--- src/rtl/output_buffer.sv ---
// Output buffer: DEPTH-entry result store with per-entry valid bits and a wrapping valid/ready drain.
// Optional occupancy counter built only when OUTPUT_BUFFER_OCC_EN is defined (otherwise occupancy = 0).
//
// state  | meaning
// IDLE   | waiting for drain_start with a non-zero count
// LOAD   | first drained entry goes into the output register
// SEND   | word presented; each handshake releases it and loads the next
// DONE   | one-cycle drain_done pulse, then back to IDLE
module output_buffer #(
    parameter int DATA_W = 32,
    parameter int DEPTH  = 16,
    parameter int ADDR_W = 4
) (
    input  logic              clk,
    input  logic              rst,
    input  logic              wr_en,
    input  logic [ADDR_W-1:0] wr_addr,
    input  logic [DATA_W-1:0] wr_data,
    input  logic              drain_start,
    input  logic [ADDR_W-1:0] drain_base,
    input  logic [ADDR_W:0]   drain_count,
    output logic              out_valid,
    input  logic              out_ready,
    output logic [DATA_W-1:0] out_data,
    output logic [ADDR_W-1:0] out_addr,
    output logic              out_last,
    output logic              busy,
    output logic              drain_done,
    output logic              rd_unwritten,
    output logic [ADDR_W:0]   occupancy
);
    typedef enum logic [1:0] {S_IDLE, S_LOAD, S_SEND, S_DONE} state_t;

    localparam logic [ADDR_W:0] DEPTH_CNT = (ADDR_W+1)'(DEPTH);

    state_t              state, state_nxt;
    logic [DATA_W-1:0]   mem [DEPTH];
    logic [DEPTH-1:0]    vld, vld_nxt;
    logic [ADDR_W-1:0]   ptr, ptr_nxt, load_ptr;
    logic [ADDR_W:0]     remaining, remaining_nxt;
    logic                hs, load, load_last, start_ok, bypass, load_vld;
    logic [DATA_W-1:0]   load_data;

    assign hs         = out_valid && out_ready;
    assign busy       = (state != S_IDLE);
    assign drain_done = (state == S_DONE);

    always_comb begin
        state_nxt     = state;
        ptr_nxt       = ptr;
        remaining_nxt = remaining;
        load          = 1'b0;
        load_ptr      = ptr;
        load_last     = 1'b0;
        start_ok      = 1'b0;
        case (state)
            S_IDLE: begin
                if (drain_start && drain_count != '0) begin
                    start_ok      = 1'b1;
                    ptr_nxt       = drain_base;
                    remaining_nxt = (drain_count > DEPTH_CNT) ? DEPTH_CNT : drain_count;
                    state_nxt     = S_LOAD;
                end
            end
            S_LOAD: begin
                load      = 1'b1;
                load_last = (remaining == (ADDR_W+1)'(1));
                state_nxt = S_SEND;
            end
            S_SEND: begin
                if (hs) begin
                    remaining_nxt = remaining - 1'b1;
                    if (remaining != (ADDR_W+1)'(1)) begin
                        // next entry loads in the handshake cycle for 1 word/cycle
                        ptr_nxt   = ptr + 1'b1;
                        load_ptr  = ptr + 1'b1;
                        load      = 1'b1;
                        load_last = (remaining == (ADDR_W+1)'(2));
                    end else begin
                        state_nxt = S_DONE;
                    end
                end
            end
            S_DONE: state_nxt = S_IDLE;
            default: state_nxt = S_IDLE;
        endcase
    end

    // a write landing on the entry being loaded is forwarded and counts as valid
    assign bypass    = wr_en && (wr_addr == load_ptr);
    assign load_data = bypass ? wr_data : mem[load_ptr];
    assign load_vld  = bypass || vld[load_ptr];

    always_comb begin
        vld_nxt = vld;
        if (hs)
            vld_nxt[out_addr] = 1'b0;
        if (wr_en)
            vld_nxt[wr_addr] = 1'b1;
    end

    always_ff @(posedge clk or posedge rst) begin
        if (rst) begin
            state     <= S_IDLE;
            ptr       <= '0;
            remaining <= '0;
            vld       <= '0;
        end else begin
            state     <= state_nxt;
            ptr       <= ptr_nxt;
            remaining <= remaining_nxt;
            vld       <= vld_nxt;
        end
    end

    always_ff @(posedge clk or posedge rst) begin
        if (rst) begin
            for (int i = 0; i < DEPTH; i++)
                mem[i] <= '0;
        end else if (wr_en) begin
            mem[wr_addr] <= wr_data;
        end
    end

    always_ff @(posedge clk or posedge rst) begin
        if (rst) begin
            out_valid    <= 1'b0;
            out_data     <= '0;
            out_addr     <= '0;
            out_last     <= 1'b0;
            rd_unwritten <= 1'b0;
        end else begin
            if (load) begin
                out_valid <= 1'b1;
                out_data  <= load_data;
                out_addr  <= load_ptr;
                out_last  <= load_last;
            end else if (hs) begin
                out_valid <= 1'b0;
                out_last  <= 1'b0;
            end
            if (start_ok)
                rd_unwritten <= 1'b0;
            else if (load && !load_vld)
                rd_unwritten <= 1'b1;
        end
    end

`ifdef OUTPUT_BUFFER_OCC_EN
    logic occ_inc, occ_dec;
    assign occ_inc = wr_en && !vld[wr_addr];
    // a clear that is overridden by a same-entry write leaves the bit set
    assign occ_dec = hs && vld[out_addr] && !(wr_en && wr_addr == out_addr);

    always_ff @(posedge clk or posedge rst) begin
        if (rst)
            occupancy <= '0;
        else if (occ_inc && !occ_dec)
            occupancy <= occupancy + 1'b1;
        else if (occ_dec && !occ_inc)
            occupancy <= occupancy - 1'b1;
    end
`else
    assign occupancy = '0;
`endif

endmodule

--- config.mk ---
export PLATFORM = asap7
export DESIGN_NAME = output_buffer
export DESIGN_NICKNAME = d
export VERILOG_FILES = /design/src/rtl/output_buffer.sv
export SDC_FILE = /design/constraint.sdc
export NUM_CORES = 1
export LEC_CHECK = 0
export BUFFER_PORTS_ARGS = -buffer_cell BUFx4_ASAP7_75t_R
export CORE_AREA = 1 1 26.9 39.9
export CORNER = TC
export DETAILED_ROUTE_END_ITERATION = 7
export DIE_AREA = 0 0 27.9 40.9
export PLACE_DENSITY_LB_ADDON = 0.12
export SLEW_MARGIN = 30
export SYNTH_ARGS = -nofsm -noshare
export SYNTH_HDL_FRONTEND = slang
export SYNTH_SLANG_ARGS = --single-unit
export TNS_END_PERCENT = 1
--- constraint.sdc ---
# times in ps, capacitances in fF
create_clock -name clk -period 2230 [get_ports clk]
set_input_delay 446 -clock clk [delete_from_list [all_inputs] [get_ports clk]]
set_output_delay 446 -clock clk [all_outputs]
set_load 2 [all_outputs]
==> flow_summary.yaml, run 1 <==
cts:
  cts_root_buf: "BUFx8"
  cts_made_buffers: 34
  cts_tree: "done"
  cts_max_level: 2
  clk_latency_ps: 98
  cts_setup_buffers: 0
  cts.repair.resized: 0
  clock_path_buffers: 3
  holdBufCountCts: 0
  clkSinkCount: 578
  clk_pin_slew_ps: 16
drt:
  drt_iter0_drc: 933
  m2Wirelength_um: 4252
  viasPerCell: 8.650
  drc: 0
  wl_per_cell_um: 3.307
  vias: 32610
  firstDrtPassIters: 5
  drt-total-wl_um: 12470
  drtAntennaViolNets: 0
  wl_m3_um: 6403
  dr_wl_m4_um: 1473
sta:
  setup_violations: 0
  fin_tns_setup_ps: 0
  relSlewSlack_pct: 32.99
  skew_ps: 10.35
  period_minus_slack_ps: 1033
  slew_violations: 0
  finalCritPeriodShare_pct: 46.33
  worst_slew_pin_slew_ps: 214.4
  hold_viol: 0
  clock.fmax_ghz: 0.9678
  grt_setup_unrepaired: "no"
synthesis:
  seq_area_frac_synth_pct: 49.09
  syn_inst: 2920
  synthTopCellsByArea: "DFFASRHQNx1 49%, OA21x2 17%, NAND2x1 11%, BUFx2 4.7%, AO221x1 4.0%"
  ys_seq_elements: 578
  synth_top_cell_area_share_pct: 49.09
  async_reset_ff_share_pct: 100.0
  yosys_warnings: 1
  syn_area_um2: 446.3
  yosysTopAreaCell: "DFFASRHQNx1"
  synth_cell_type_count: 38
  syn_area_per_cell_um2: 0.1528
  synthFlopType: "DFFASRHQNx1"
power:
  seqPwrFrac_pct: 35.5
  p_per_area_nw_per_um2: 2516
  p_comb_share_pct: 46.0
  leakagePower_nw: 349.5
  pwr-share-clk_pct: 18.5
  internal-power_w: 0.0007989
  total_power_w: 0.001247
  vdd_drop_max_uv: 1034
  p_sw_w: 0.0004481
  swShare_pct: 35.93
setup_path:
  startpoint_type: "input pin"
  cp-endpoint: "rd_unwritten$_DFFE_PP0P_"
  arrival_ps: 1107
  crit_fanout: 89
  reg2regPathDepth: 11
  critPathKind: "in -> reg"
  reg2reg_from: "remaining[1]$_DFFE_PP0P_"
  cp.required_ps: 2303
  reg2reg_to: "out_data[7]$_DFFE_PP0P_"
  endpoint_kind: "flop"
  r2r_setup_slack_ps: 1426
  crit_path_start: "out_ready"
layout:
  fin_nets: 3437
  multi_input_area_um2: 201.3
  ff_latch_area_um2: 219.1
  n_antenna_cell: 0
  drive_gt1_share_pct: 32.18
  syn_to_final_growth_pct: 11.09
  utilization_pct: 49.65
  fillCellCount: 4979
global_route:
  grt_pass1_vias: 28730
  grt_max_degree: 141
  grt_first_pass_wirelength_um: 18150
  grt_usage_pct: 12.93
  overflow: 0
floorplanning:
  io_pins: 96
  start_util_pct: 44.69
  fp.coreArea_um2: 998.7
  placementRows: 143
  dieArea_um2: 1141
  floorplan.die.height_um: 40.90
  die_x_um: 27.90
hold_path:
  min_path_cells: 1
  min-delay-start: "vld[2]$_DFF_PP0_"
  hold_path_class: "reg -> reg"
placed_design:
  portBuffers: 90
  hpwl_um: 6808
  routabilityCongestion: 0.5779
run:
  drv_cap: 0
outcome:
  status: "complete, no violations"
per-layer routing:
metal	up-vias	part of all wire (%)	track usage, %
M2	19170	34	30.06
M7	-	0	0
M5	2	2.7	2.447
M6	0	0.0080	0
M4	209	12	3.015
M1	10660	-	-
M3	2567	51	27.58
logic make-up (layout without fill, tap and decap cells):
logic type	count (synthesis)	after routing	synth area share (%)
buffers and inverters	367	278	5.795
AOI/OAI and AO/OA	1105	1105	27.83
other	2	583	0.01960
xor gates and xnor gates	7	7	0.2548
and+or+nand+nor	861	861	17.01
DFF	578	578	49.09
through the flow:
step                      cell area, um2  setup WS, ps  instances  hold slack, ps
after floorplan                    471.7         167.1       3501           54.29
after global placement             472.8          1096       3681           56.61
after detailed placement           474.6          1094       3687           56.91
after CTS                          488.3          1196       3748           56.46
after global routing               495.8          1195       3770           58.33
final                              495.8          1197       3770           56.64
cell usage in the layout (no fill, tap or decap), types with 6 or more instances in the layout:
cell and n:
TIEHIx1 578, OA222x2 27, AO221x1 122, BUFx4 90, OA211x2 31, AND2x2 17
BUFx3 28, BUFx16f 44, OAI21x1 8, BUFx8 8, BUFx10 7, AOI211x1 28
INVx1 53, NAND2x1 547, BUFx6f 15, AO21x1 91, BUFx24 7, DFFASRHQNx1 578
OA21x2 743, NOR2x1 11, AND3x1 187, OR3x1 84, AO33x2 32, XNOR2x2 6
BUFx2 8
registers in the layout, indices dropped and copies added, names as in the netlist:
signal,cells
mem,512
out_addr,4
out_data,32
out_last,1
out_valid,1
ptr,4
rd_unwritten,1
remaining,5
state,2
vld,16
worst min path at each step:
stage                       end  slack (ps)
2_1_floorplan  vld[3]$_DFF_PP0_          54
3_5_place_dp   vld[0]$_DFF_PP0_          57
5_1_grt        vld[2]$_DFF_PP0_          58
3_3_place_gp   vld[1]$_DFF_PP0_          57
6_report       vld[2]$_DFF_PP0_          57
4_1_cts        vld[0]$_DFF_PP0_          56
layout make-up:
class,count,area share (%)
sequential,578,44.19
multi-input combinational,1973,40.59
tie,583,5.143
timing repair buffer,162,4.711
clock buffer,50,2.482
tap,358,2.106
inverter,55,0.4970
clock inverter,11,0.2764
cells in the mapped netlist, types with 28 or more instances:
cell type and instances:
OA21x2 743, DFFASRHQNx1 578, NAND2x1 547, BUFx2 290, AND3x1 187, AO221x1 122, AO21x1 92, OR3x1 84
INVx1 54, AO33x2 32, OA211x2 31, AOI211x1 28
critical path, stage by stage:
cell and delay [ps]:
BUFx4 20, INVx1 14, AOI211x1 82, NAND2x2 58
BUFx12 50, BUFx6f 55, NAND2x2 113, BUFx3 72
AO221x1 54, OA211x2 27, OR4x1 17, AO21x2 19
power groups by stage:
stage,Clock (W),Combinational [W],Sequential [W]
2_1_floorplan,0,0.000482,0.000451
6_report,0.000231,0.000574,0.000443
4_1_cts,0.000233,0.000559,0.000443
5_1_grt,0.000241,0.000594,0.000446
3_5_place_dp,0,0.000557,0.000449
3_3_place_gp,0,0.000553,0.000448
No activity file was read; power rests on OpenSTA's default activity.
==> run 2: changes to the inputs <==
--- a/config.mk
+++ b/config.mk
@@ -5,11 +5,12 @@
 export SDC_FILE = /design/constraint.sdc
 export NUM_CORES = 1
 export LEC_CHECK = 0
+export ABC_AREA = 1
 export BUFFER_PORTS_ARGS = -buffer_cell BUFx4_ASAP7_75t_R
-export CORE_AREA = 1 1 26.9 39.9
+export CORE_AREA = 1 1 28.1 41.7
 export CORNER = TC
 export DETAILED_ROUTE_END_ITERATION = 7
-export DIE_AREA = 0 0 27.9 40.9
+export DIE_AREA = 0 0 29.1 42.7
 export PLACE_DENSITY_LB_ADDON = 0.12
 export SLEW_MARGIN = 30
 export SYNTH_ARGS = -nofsm -noshare
==> constraint.sdc (replaced) <==
# times in ps, capacitances in fF
create_clock -name clk -period 940 [get_ports clk]
set_input_delay 188 -clock clk [delete_from_list [all_inputs] [get_ports clk]]
set_output_delay 188 -clock clk [all_outputs]
set_load 2 [all_outputs]
==> run 2 against run 1 <==
Compared with the run above: global-route usage is 2.1 points lower; synthesized area up 9.6%; clock-buffer cell count is 1 higher; setup slack got worse by 860 ps; hold slack better by 1.1 ps; largest cell class is now multi-input combinational cells.
==> flow_summary.yaml, run 2 <==
setup_path:
  reg2regPathDepth: 14
  critPathKind: "reg -> reg"
  cp.required_ps: 1017
  startpoint_type: "flop"
  r2r_setup_slack_ps: 339
  crit_fanout: 90
  reg2reg_from: "state[0]$_DFFE_PP0P_"
  arrival_ps: 678
  reg2reg_to: "out_data[1]$_DFFE_PP0P_"
  endpoint_kind: "flop"
global_route:
  grt_pass1_vias: 29120
  grt_usage_pct: 10.85
  overflow: 0
  grt_first_pass_wirelength_um: 16940
  grt_max_degree: 118
layout:
  largest_reg_flops: 512
  drive_gt1_share_pct: 6.564
  top_regs: "mem: 512 flops, out_data: 32 flops, vld: 16 flops"
  fillCellCount: 5930
  final_common_cell: "INVx1"
  n_antenna_cell: 0
  multi_input_area_um2: 222.2
  ff_latch_area_um2: 219.1
  fin_cells: 4672
  regMostFlops: "mem"
  fin_nets: 4328
  mostFrequentLayoutCells: "585 x INVx1, 578 x DFFASRHQNx1, 578 x TIEHIx1, 559 x AO21x1, 549 x NOR2x1"
  syn_to_final_growth_pct: 10.81
synthesis:
  synth_top_cell_area_share_pct: 44.81
  syn_area_um2: 489.0
  synthTopCellsByArea: "DFFASRHQNx1 45%, AO21x1 10%, NOR2x1 9.8%, NAND2x1 9.4%, AOI21x1 8.1%"
  ys_seq_elements: 578
  yosys_warnings: 1
  yosysTopAreaCell: "DFFASRHQNx1"
  synth.most_common_cell: "INVx1"
  async_reset_ff_share_pct: 100.0
  yosys-top-cells-count: "587 x INVx1, 578 x DFFASRHQNx1, 559 x AO21x1"
  synth_cell_type_count: 31
  syn_inst: 3774
  syn_area_per_cell_um2: 0.1296
  seq_area_frac_synth_pct: 44.81
  synthFlopType: "DFFASRHQNx1"
hold_path:
  min_path_cells: 1
  hold_path_class: "reg -> reg"
  min-delay-start: "vld[3]$_DFF_PP0_"
  holdPathEnd: "vld[3]$_DFF_PP0_"
placed_design:
  portBuffers: 90
  place_ws_ps: 269.2
  routabilityCongestion: 0.5518
  hpwl_um: 6502
  dp_cells: 4595
drt:
  firstDrtPassIters: 3
  drtAntennaViolNets: 0
  vias: 32100
  wl_per_cell_um: 2.389
  viasPerCell: 6.871
  drt_iter0_drc: 614
  drt-total-wl_um: 11160
  drc: 0
sta:
  setup_violations: 0
  holdWs_ps: 57.79
  grt_setup_unrepaired: "no"
  skew_ps: 9.623
  fin_ws_ps: 338.9
  relSlewSlack_pct: 32.71
  finalCritPeriodShare_pct: 63.95
  worst_slew_pin_slew_ps: 215.3
  hold_viol: 0
  clock.fmax_ghz: 1.664
  period_minus_slack_ps: 601.1
  slew_violations: 0
  fin_tns_setup_ps: 0
power:
  total_power_w: 0.003805
  p_per_area_nw_per_um2: 7023
  vdd_drop_max_uv: 3718
  leakagePower_nw: 330.9
cts:
  cts_setup_buffers: 0
  holdBufCountCts: 0
  cts_max_level: 2
  cts_tree: "done"
  cts.repair.resized: 0
  cts_root_buf: "BUFx8"
  clock_path_buffers: 3
  clk_latency_ps: 96
  clkSinkCount: 578
  cts_made_buffers: 34
  clk_pin_slew_ps: 17
floorplanning:
  floorplan.die.height_um: 42.70
  dieArea_um2: 1243
  start_util_pct: 44.63
  io_pins: 96
  fp.coreArea_um2: 1096
  placementRows: 150
  die_x_um: 29.10
run:
  drv_cap: 0
outcome:
  status: "complete, no violations"
==> run 2: cell count changes in the layout (fill, tap and decap cells not counted), moves of 187 or more <==
cell     previous run  this run
AO21x1             91       559
AOI21x1             5       340
INVx1              53       585
NOR2x1             11       549
OA21x2            743         4
OAI21x1             8       195
==> run 2: cell type report <==
class | count | area share [%]
multi-input combinational | 2318 | 41.00
sequential | 578 | 40.44
inverter | 594 | 4.865
tie | 583 | 4.706
timing repair buffer | 169 | 4.499
clock buffer | 51 | 2.357
tap | 376 | 2.024
clock inverter | 3 | 0.1049
==> run 2: worst max path at each step <==
stage / startpoint / end / slack (ps) / cells past startpoint
floorplan: rst / mem[0]$_DFFE_PP0P_ / 222 / 1
global placement: out_ready / out_data[1]$_DFFE_PP0P_ / 262 / 14
detailed placement: out_ready / out_data[9]$_DFFE_PP0P_ / 269 / 14
CTS: state[0]$_DFFE_PP0P_ / out_data[9]$_DFFE_PP0P_ / 354 / 13
global route: state[0]$_DFFE_PP0P_ / out_data[9]$_DFFE_PP0P_ / 331 / 14
finish: state[0]$_DFFE_PP0P_ / out_data[1]$_DFFE_PP0P_ / 339 / 14
==> run 2: through the flow <==
step / instance area, um2 / util [%]
final: 541.8 / 49.45
after global routing: 541.8 / 49.45
after CTS: 534.9 / 48.82
after detailed placement: 521.6 / 47.60
after global placement: 519.3 / 47.39
after floorplan: 514.4 / -
==> run 2: critical path, cell delays in order (launching register included) <==
cell and delay [ps]:
DFFASRHQNx1 72, INVx1 32, NOR2x2 40, INVx2 54
AOI21x1 25, AOI21x1 23, BUFx6f 45, BUFx24 46
BUFx10 68, NAND2x1 24, AOI21x1 17, OAI21x1 15
AOI21x1 19, NOR3x1 27, OAI21x1 15
==> run 2: logic make-up (layout without fill, tap and decap cells) <==
kind of cell | Yosys count | count (layout) | synth area share, %
AO/OA/AOI/OAI | 1105 | 1105 | 23.04
XOR/XNOR | 6 | 6 | 0.1998
buffers and inverters | 876 | 817 | 9.733
flip-flops | 578 | 578 | 44.81
other | 2 | 583 | 0.01789
AND/OR/NAND/NOR | 1207 | 1207 | 22.20
==> run 2: metal layers <==
layer,global-route usage (%),wire [um],vias up
M1,-,-,12090
M7,0,0,-
M3,23.68,5793,1363
M4,1.735,830,125
M6,0,0,0
M2,25.17,4239,18520
M5,2.115,298,0
==> run 2: where the power goes <==
part	switching [W]	internal (W)	total, W
clock	0.000258	0.000284	0.000543
combinational	0.00138	0.000817	0.00219
sequential	0.000146	0.000922	0.00107
==> run 3: changes to the inputs <==
==> constraint.sdc (replaced) <==
# times in ps, capacitances in fF
create_clock -name clk -period 540 [get_ports clk]
set_input_delay 108 -clock clk [delete_from_list [all_inputs] [get_ports clk]]
set_output_delay 108 -clock clk [all_outputs]
set_load 2 [all_outputs]
==> run 3 against run 2 <==
Compared with the run above: largest cell class unchanged; highest routed layer unchanged; cell count up 0.45%; design area is 0.51% lower; sequential power is 74% higher; hold slack lost 27 ps; largest power group unchanged; sequential share of layout area is 0.21 points higher; combinational power grew 73%.
==> flow_summary.yaml, run 3 (synthesis gave the netlist of run 2 again) <==
sta:
  hold_viol: 0
  worst_slew_pin_slew_ps: 200.0
  clock.fmax_ghz: 2.077
  finalCritPeriodShare_pct: 89.15
  slew_violations: 0
  skew_ps: 11.69
  period_minus_slack_ps: 481.4
  grt_setup_unrepaired: "no"
  fin_ws_ps: 58.60
  fin_tns_setup_ps: 0
  relSlewSlack_pct: 37.48
  setup_violations: 0
drt:
  firstDrtPassIters: 4
  drtAntennaViolNets: 0
  drc: 0
  vias: 32880
  drt-total-wl_um: 11640
  drt_iter0_drc: 715
  wl_per_cell_um: 2.480
  viasPerCell: 7.006
run:
  drv_cap: 0
setup_path:
  cp.required_ps: 615
  startpoint_type: "flop"
  reg2regPathDepth: 12
  crit_fanout: 20
  critPathKind: "reg -> reg"
  arrival_ps: 557
  endpoint_kind: "flop"
floorplanning:
  dieArea_um2: 1243
  floorplan.die.height_um: 42.70
  die_x_um: 29.10
  fp.coreArea_um2: 1096
  io_pins: 96
  placementRows: 150
  start_util_pct: 44.63
cts:
  clock_path_buffers: 3
  cts_root_buf: "BUFx8"
  holdBufCountCts: 0
  cts_setup_buffers: 0
  clkSinkCount: 578
  clk_pin_slew_ps: 17
  cts_max_level: 2
  clk_latency_ps: 101
  cts_tree: "done"
  cts_made_buffers: 34
  cts.repair.resized: 0
global_route:
  grt_pass1_vias: 29300
  m2_usage_pct: 26.48
  busiest_layer: "M2"
  overflow: 0
  grt_first_pass_wirelength_um: 17370
  grt_usage_pct: 11.21
  use_m4_pct: 1.793
  use_m3_pct: 24.47
  grt_max_degree: 99
power:
  internal-power_w: 0.003471
  pwr-share-clk_pct: 14.8
  swShare_pct: 47.58
  p_sw_w: 0.003150
  leakagePower_nw: 321.0
  vdd_drop_max_uv: 5602
  seqPwrFrac_pct: 28.1
  p_comb_share_pct: 57.1
  p_per_area_nw_per_um2: 12280
layout:
  fillCellCount: 5986
  syn_to_final_growth_pct: 10.24
  largest_reg_flops: 512
  post-route-cell-area_um2: 539.0
  mostFrequentLayoutCells: "585 x INVx1, 578 x DFFASRHQNx1, 578 x TIEHIx1, 559 x AO21x1, 549 x NOR2x1"
  utilization_pct: 49.20
  top_regs: "mem: 512 flops, out_data: 32 flops, vld: 16 flops"
  drive_gt1_share_pct: 7.019
  final_common_cell: "INVx1"
  fin_nets: 4342
  n_antenna_cell: 0
  regMostFlops: "mem"
placed_design:
  hpwl_um: 6926
  place_area_um2: 524.4
  place_ws_ps: 43.96
  routabilityCongestion: 0.5573
  portBuffers: 90
outcome:
  status: "complete, no violations"
hold_path:
  hold_path_class: "in -> async"
## run 3: changes by cell type in the layout (fill, tap and decap cells not counted), sizes merged
cell | before | now
BUF | 220 | 233
INV | 596 | 602
CKINVDC | 1 | 3
## run 3: layout make-up
cell class	count	area [um2]	area share, %
Sequential cell	578	219.1	40.65
Tap cell	376	10.96	2.034
Timing Repair Buffer	183	20.24	3.754
Inverter	594	26.39	4.896
Clock inverter	11	1.852	0.3435
Multi-Input combinational cell	2318	222.2	41.22
Clock buffer	50	12.82	2.378
Tie cell	583	25.50	4.731
## run 3: worst paths after layout
path / to / slack [ps] / startpoint
worst max-delay path: out_data[4]$_DFFE_PP0P_ / 59 / remaining[1]$_DFFE_PP0P_
worst min-delay path: mem[132]$_DFFE_PP0P_ / 31 / rst
worst max register to register: out_data[4]$_DFFE_PP0P_ / 59 / remaining[1]$_DFFE_PP0P_
worst min register to register: vld[13]$_DFF_PP0_ / 58 / vld[13]$_DFF_PP0_
max in group asynchronous: mem[441]$_DFFE_PP0P_ / 341 / rst
min in group clk: ptr[3]$_DFFE_PP0P_ / 39 / drain_base[3]
## run 3: power groups by stage
stage | Combinational (W) | Clock, W | Sequential [W]
floorplan | 0.00325 | 0 | 0.00185
global placement | 0.00377 | 0 | 0.00189
detailed placement | 0.00378 | 0 | 0.00188
CTS | 0.00379 | 0.000994 | 0.00186
global route | 0.00398 | 0.00103 | 0.00188
finish | 0.00378 | 0.000980 | 0.00186
## run 3: worst max-delay path: stages, from the launching register on
cell         delay [ps]
DFFASRHQNx1          87
INVx1                29
NOR2x1               18
NAND3x1              39
AO21x1               31
AOI21x1              36
BUFx6f               37
BUFx3                58
AOI21x1              26
OAI21x1              13
AOI21x1              19
NOR3x1               19
OAI21x1              15
## run 3: metrics by stage
step           hold WS [ps]  cells  total power [W]
6_report              30.66   4693         0.006622
3_3_place_gp          58.41   4632         0.005658
3_5_place_dp          58.41   4632         0.005669
5_1_grt               20.87   4693         0.006892
4_1_cts               18.92   4693         0.006647
2_1_floorplan         56.18   4355         0.005105
## run 3: layer usage
metal  wire [um]  vias to the layer above
M1             -                    12130
M2          4406                    19020
M3          6047                     1599
M4           970                      130
M5           213                        0
M6             0                        0
M7             0                        -
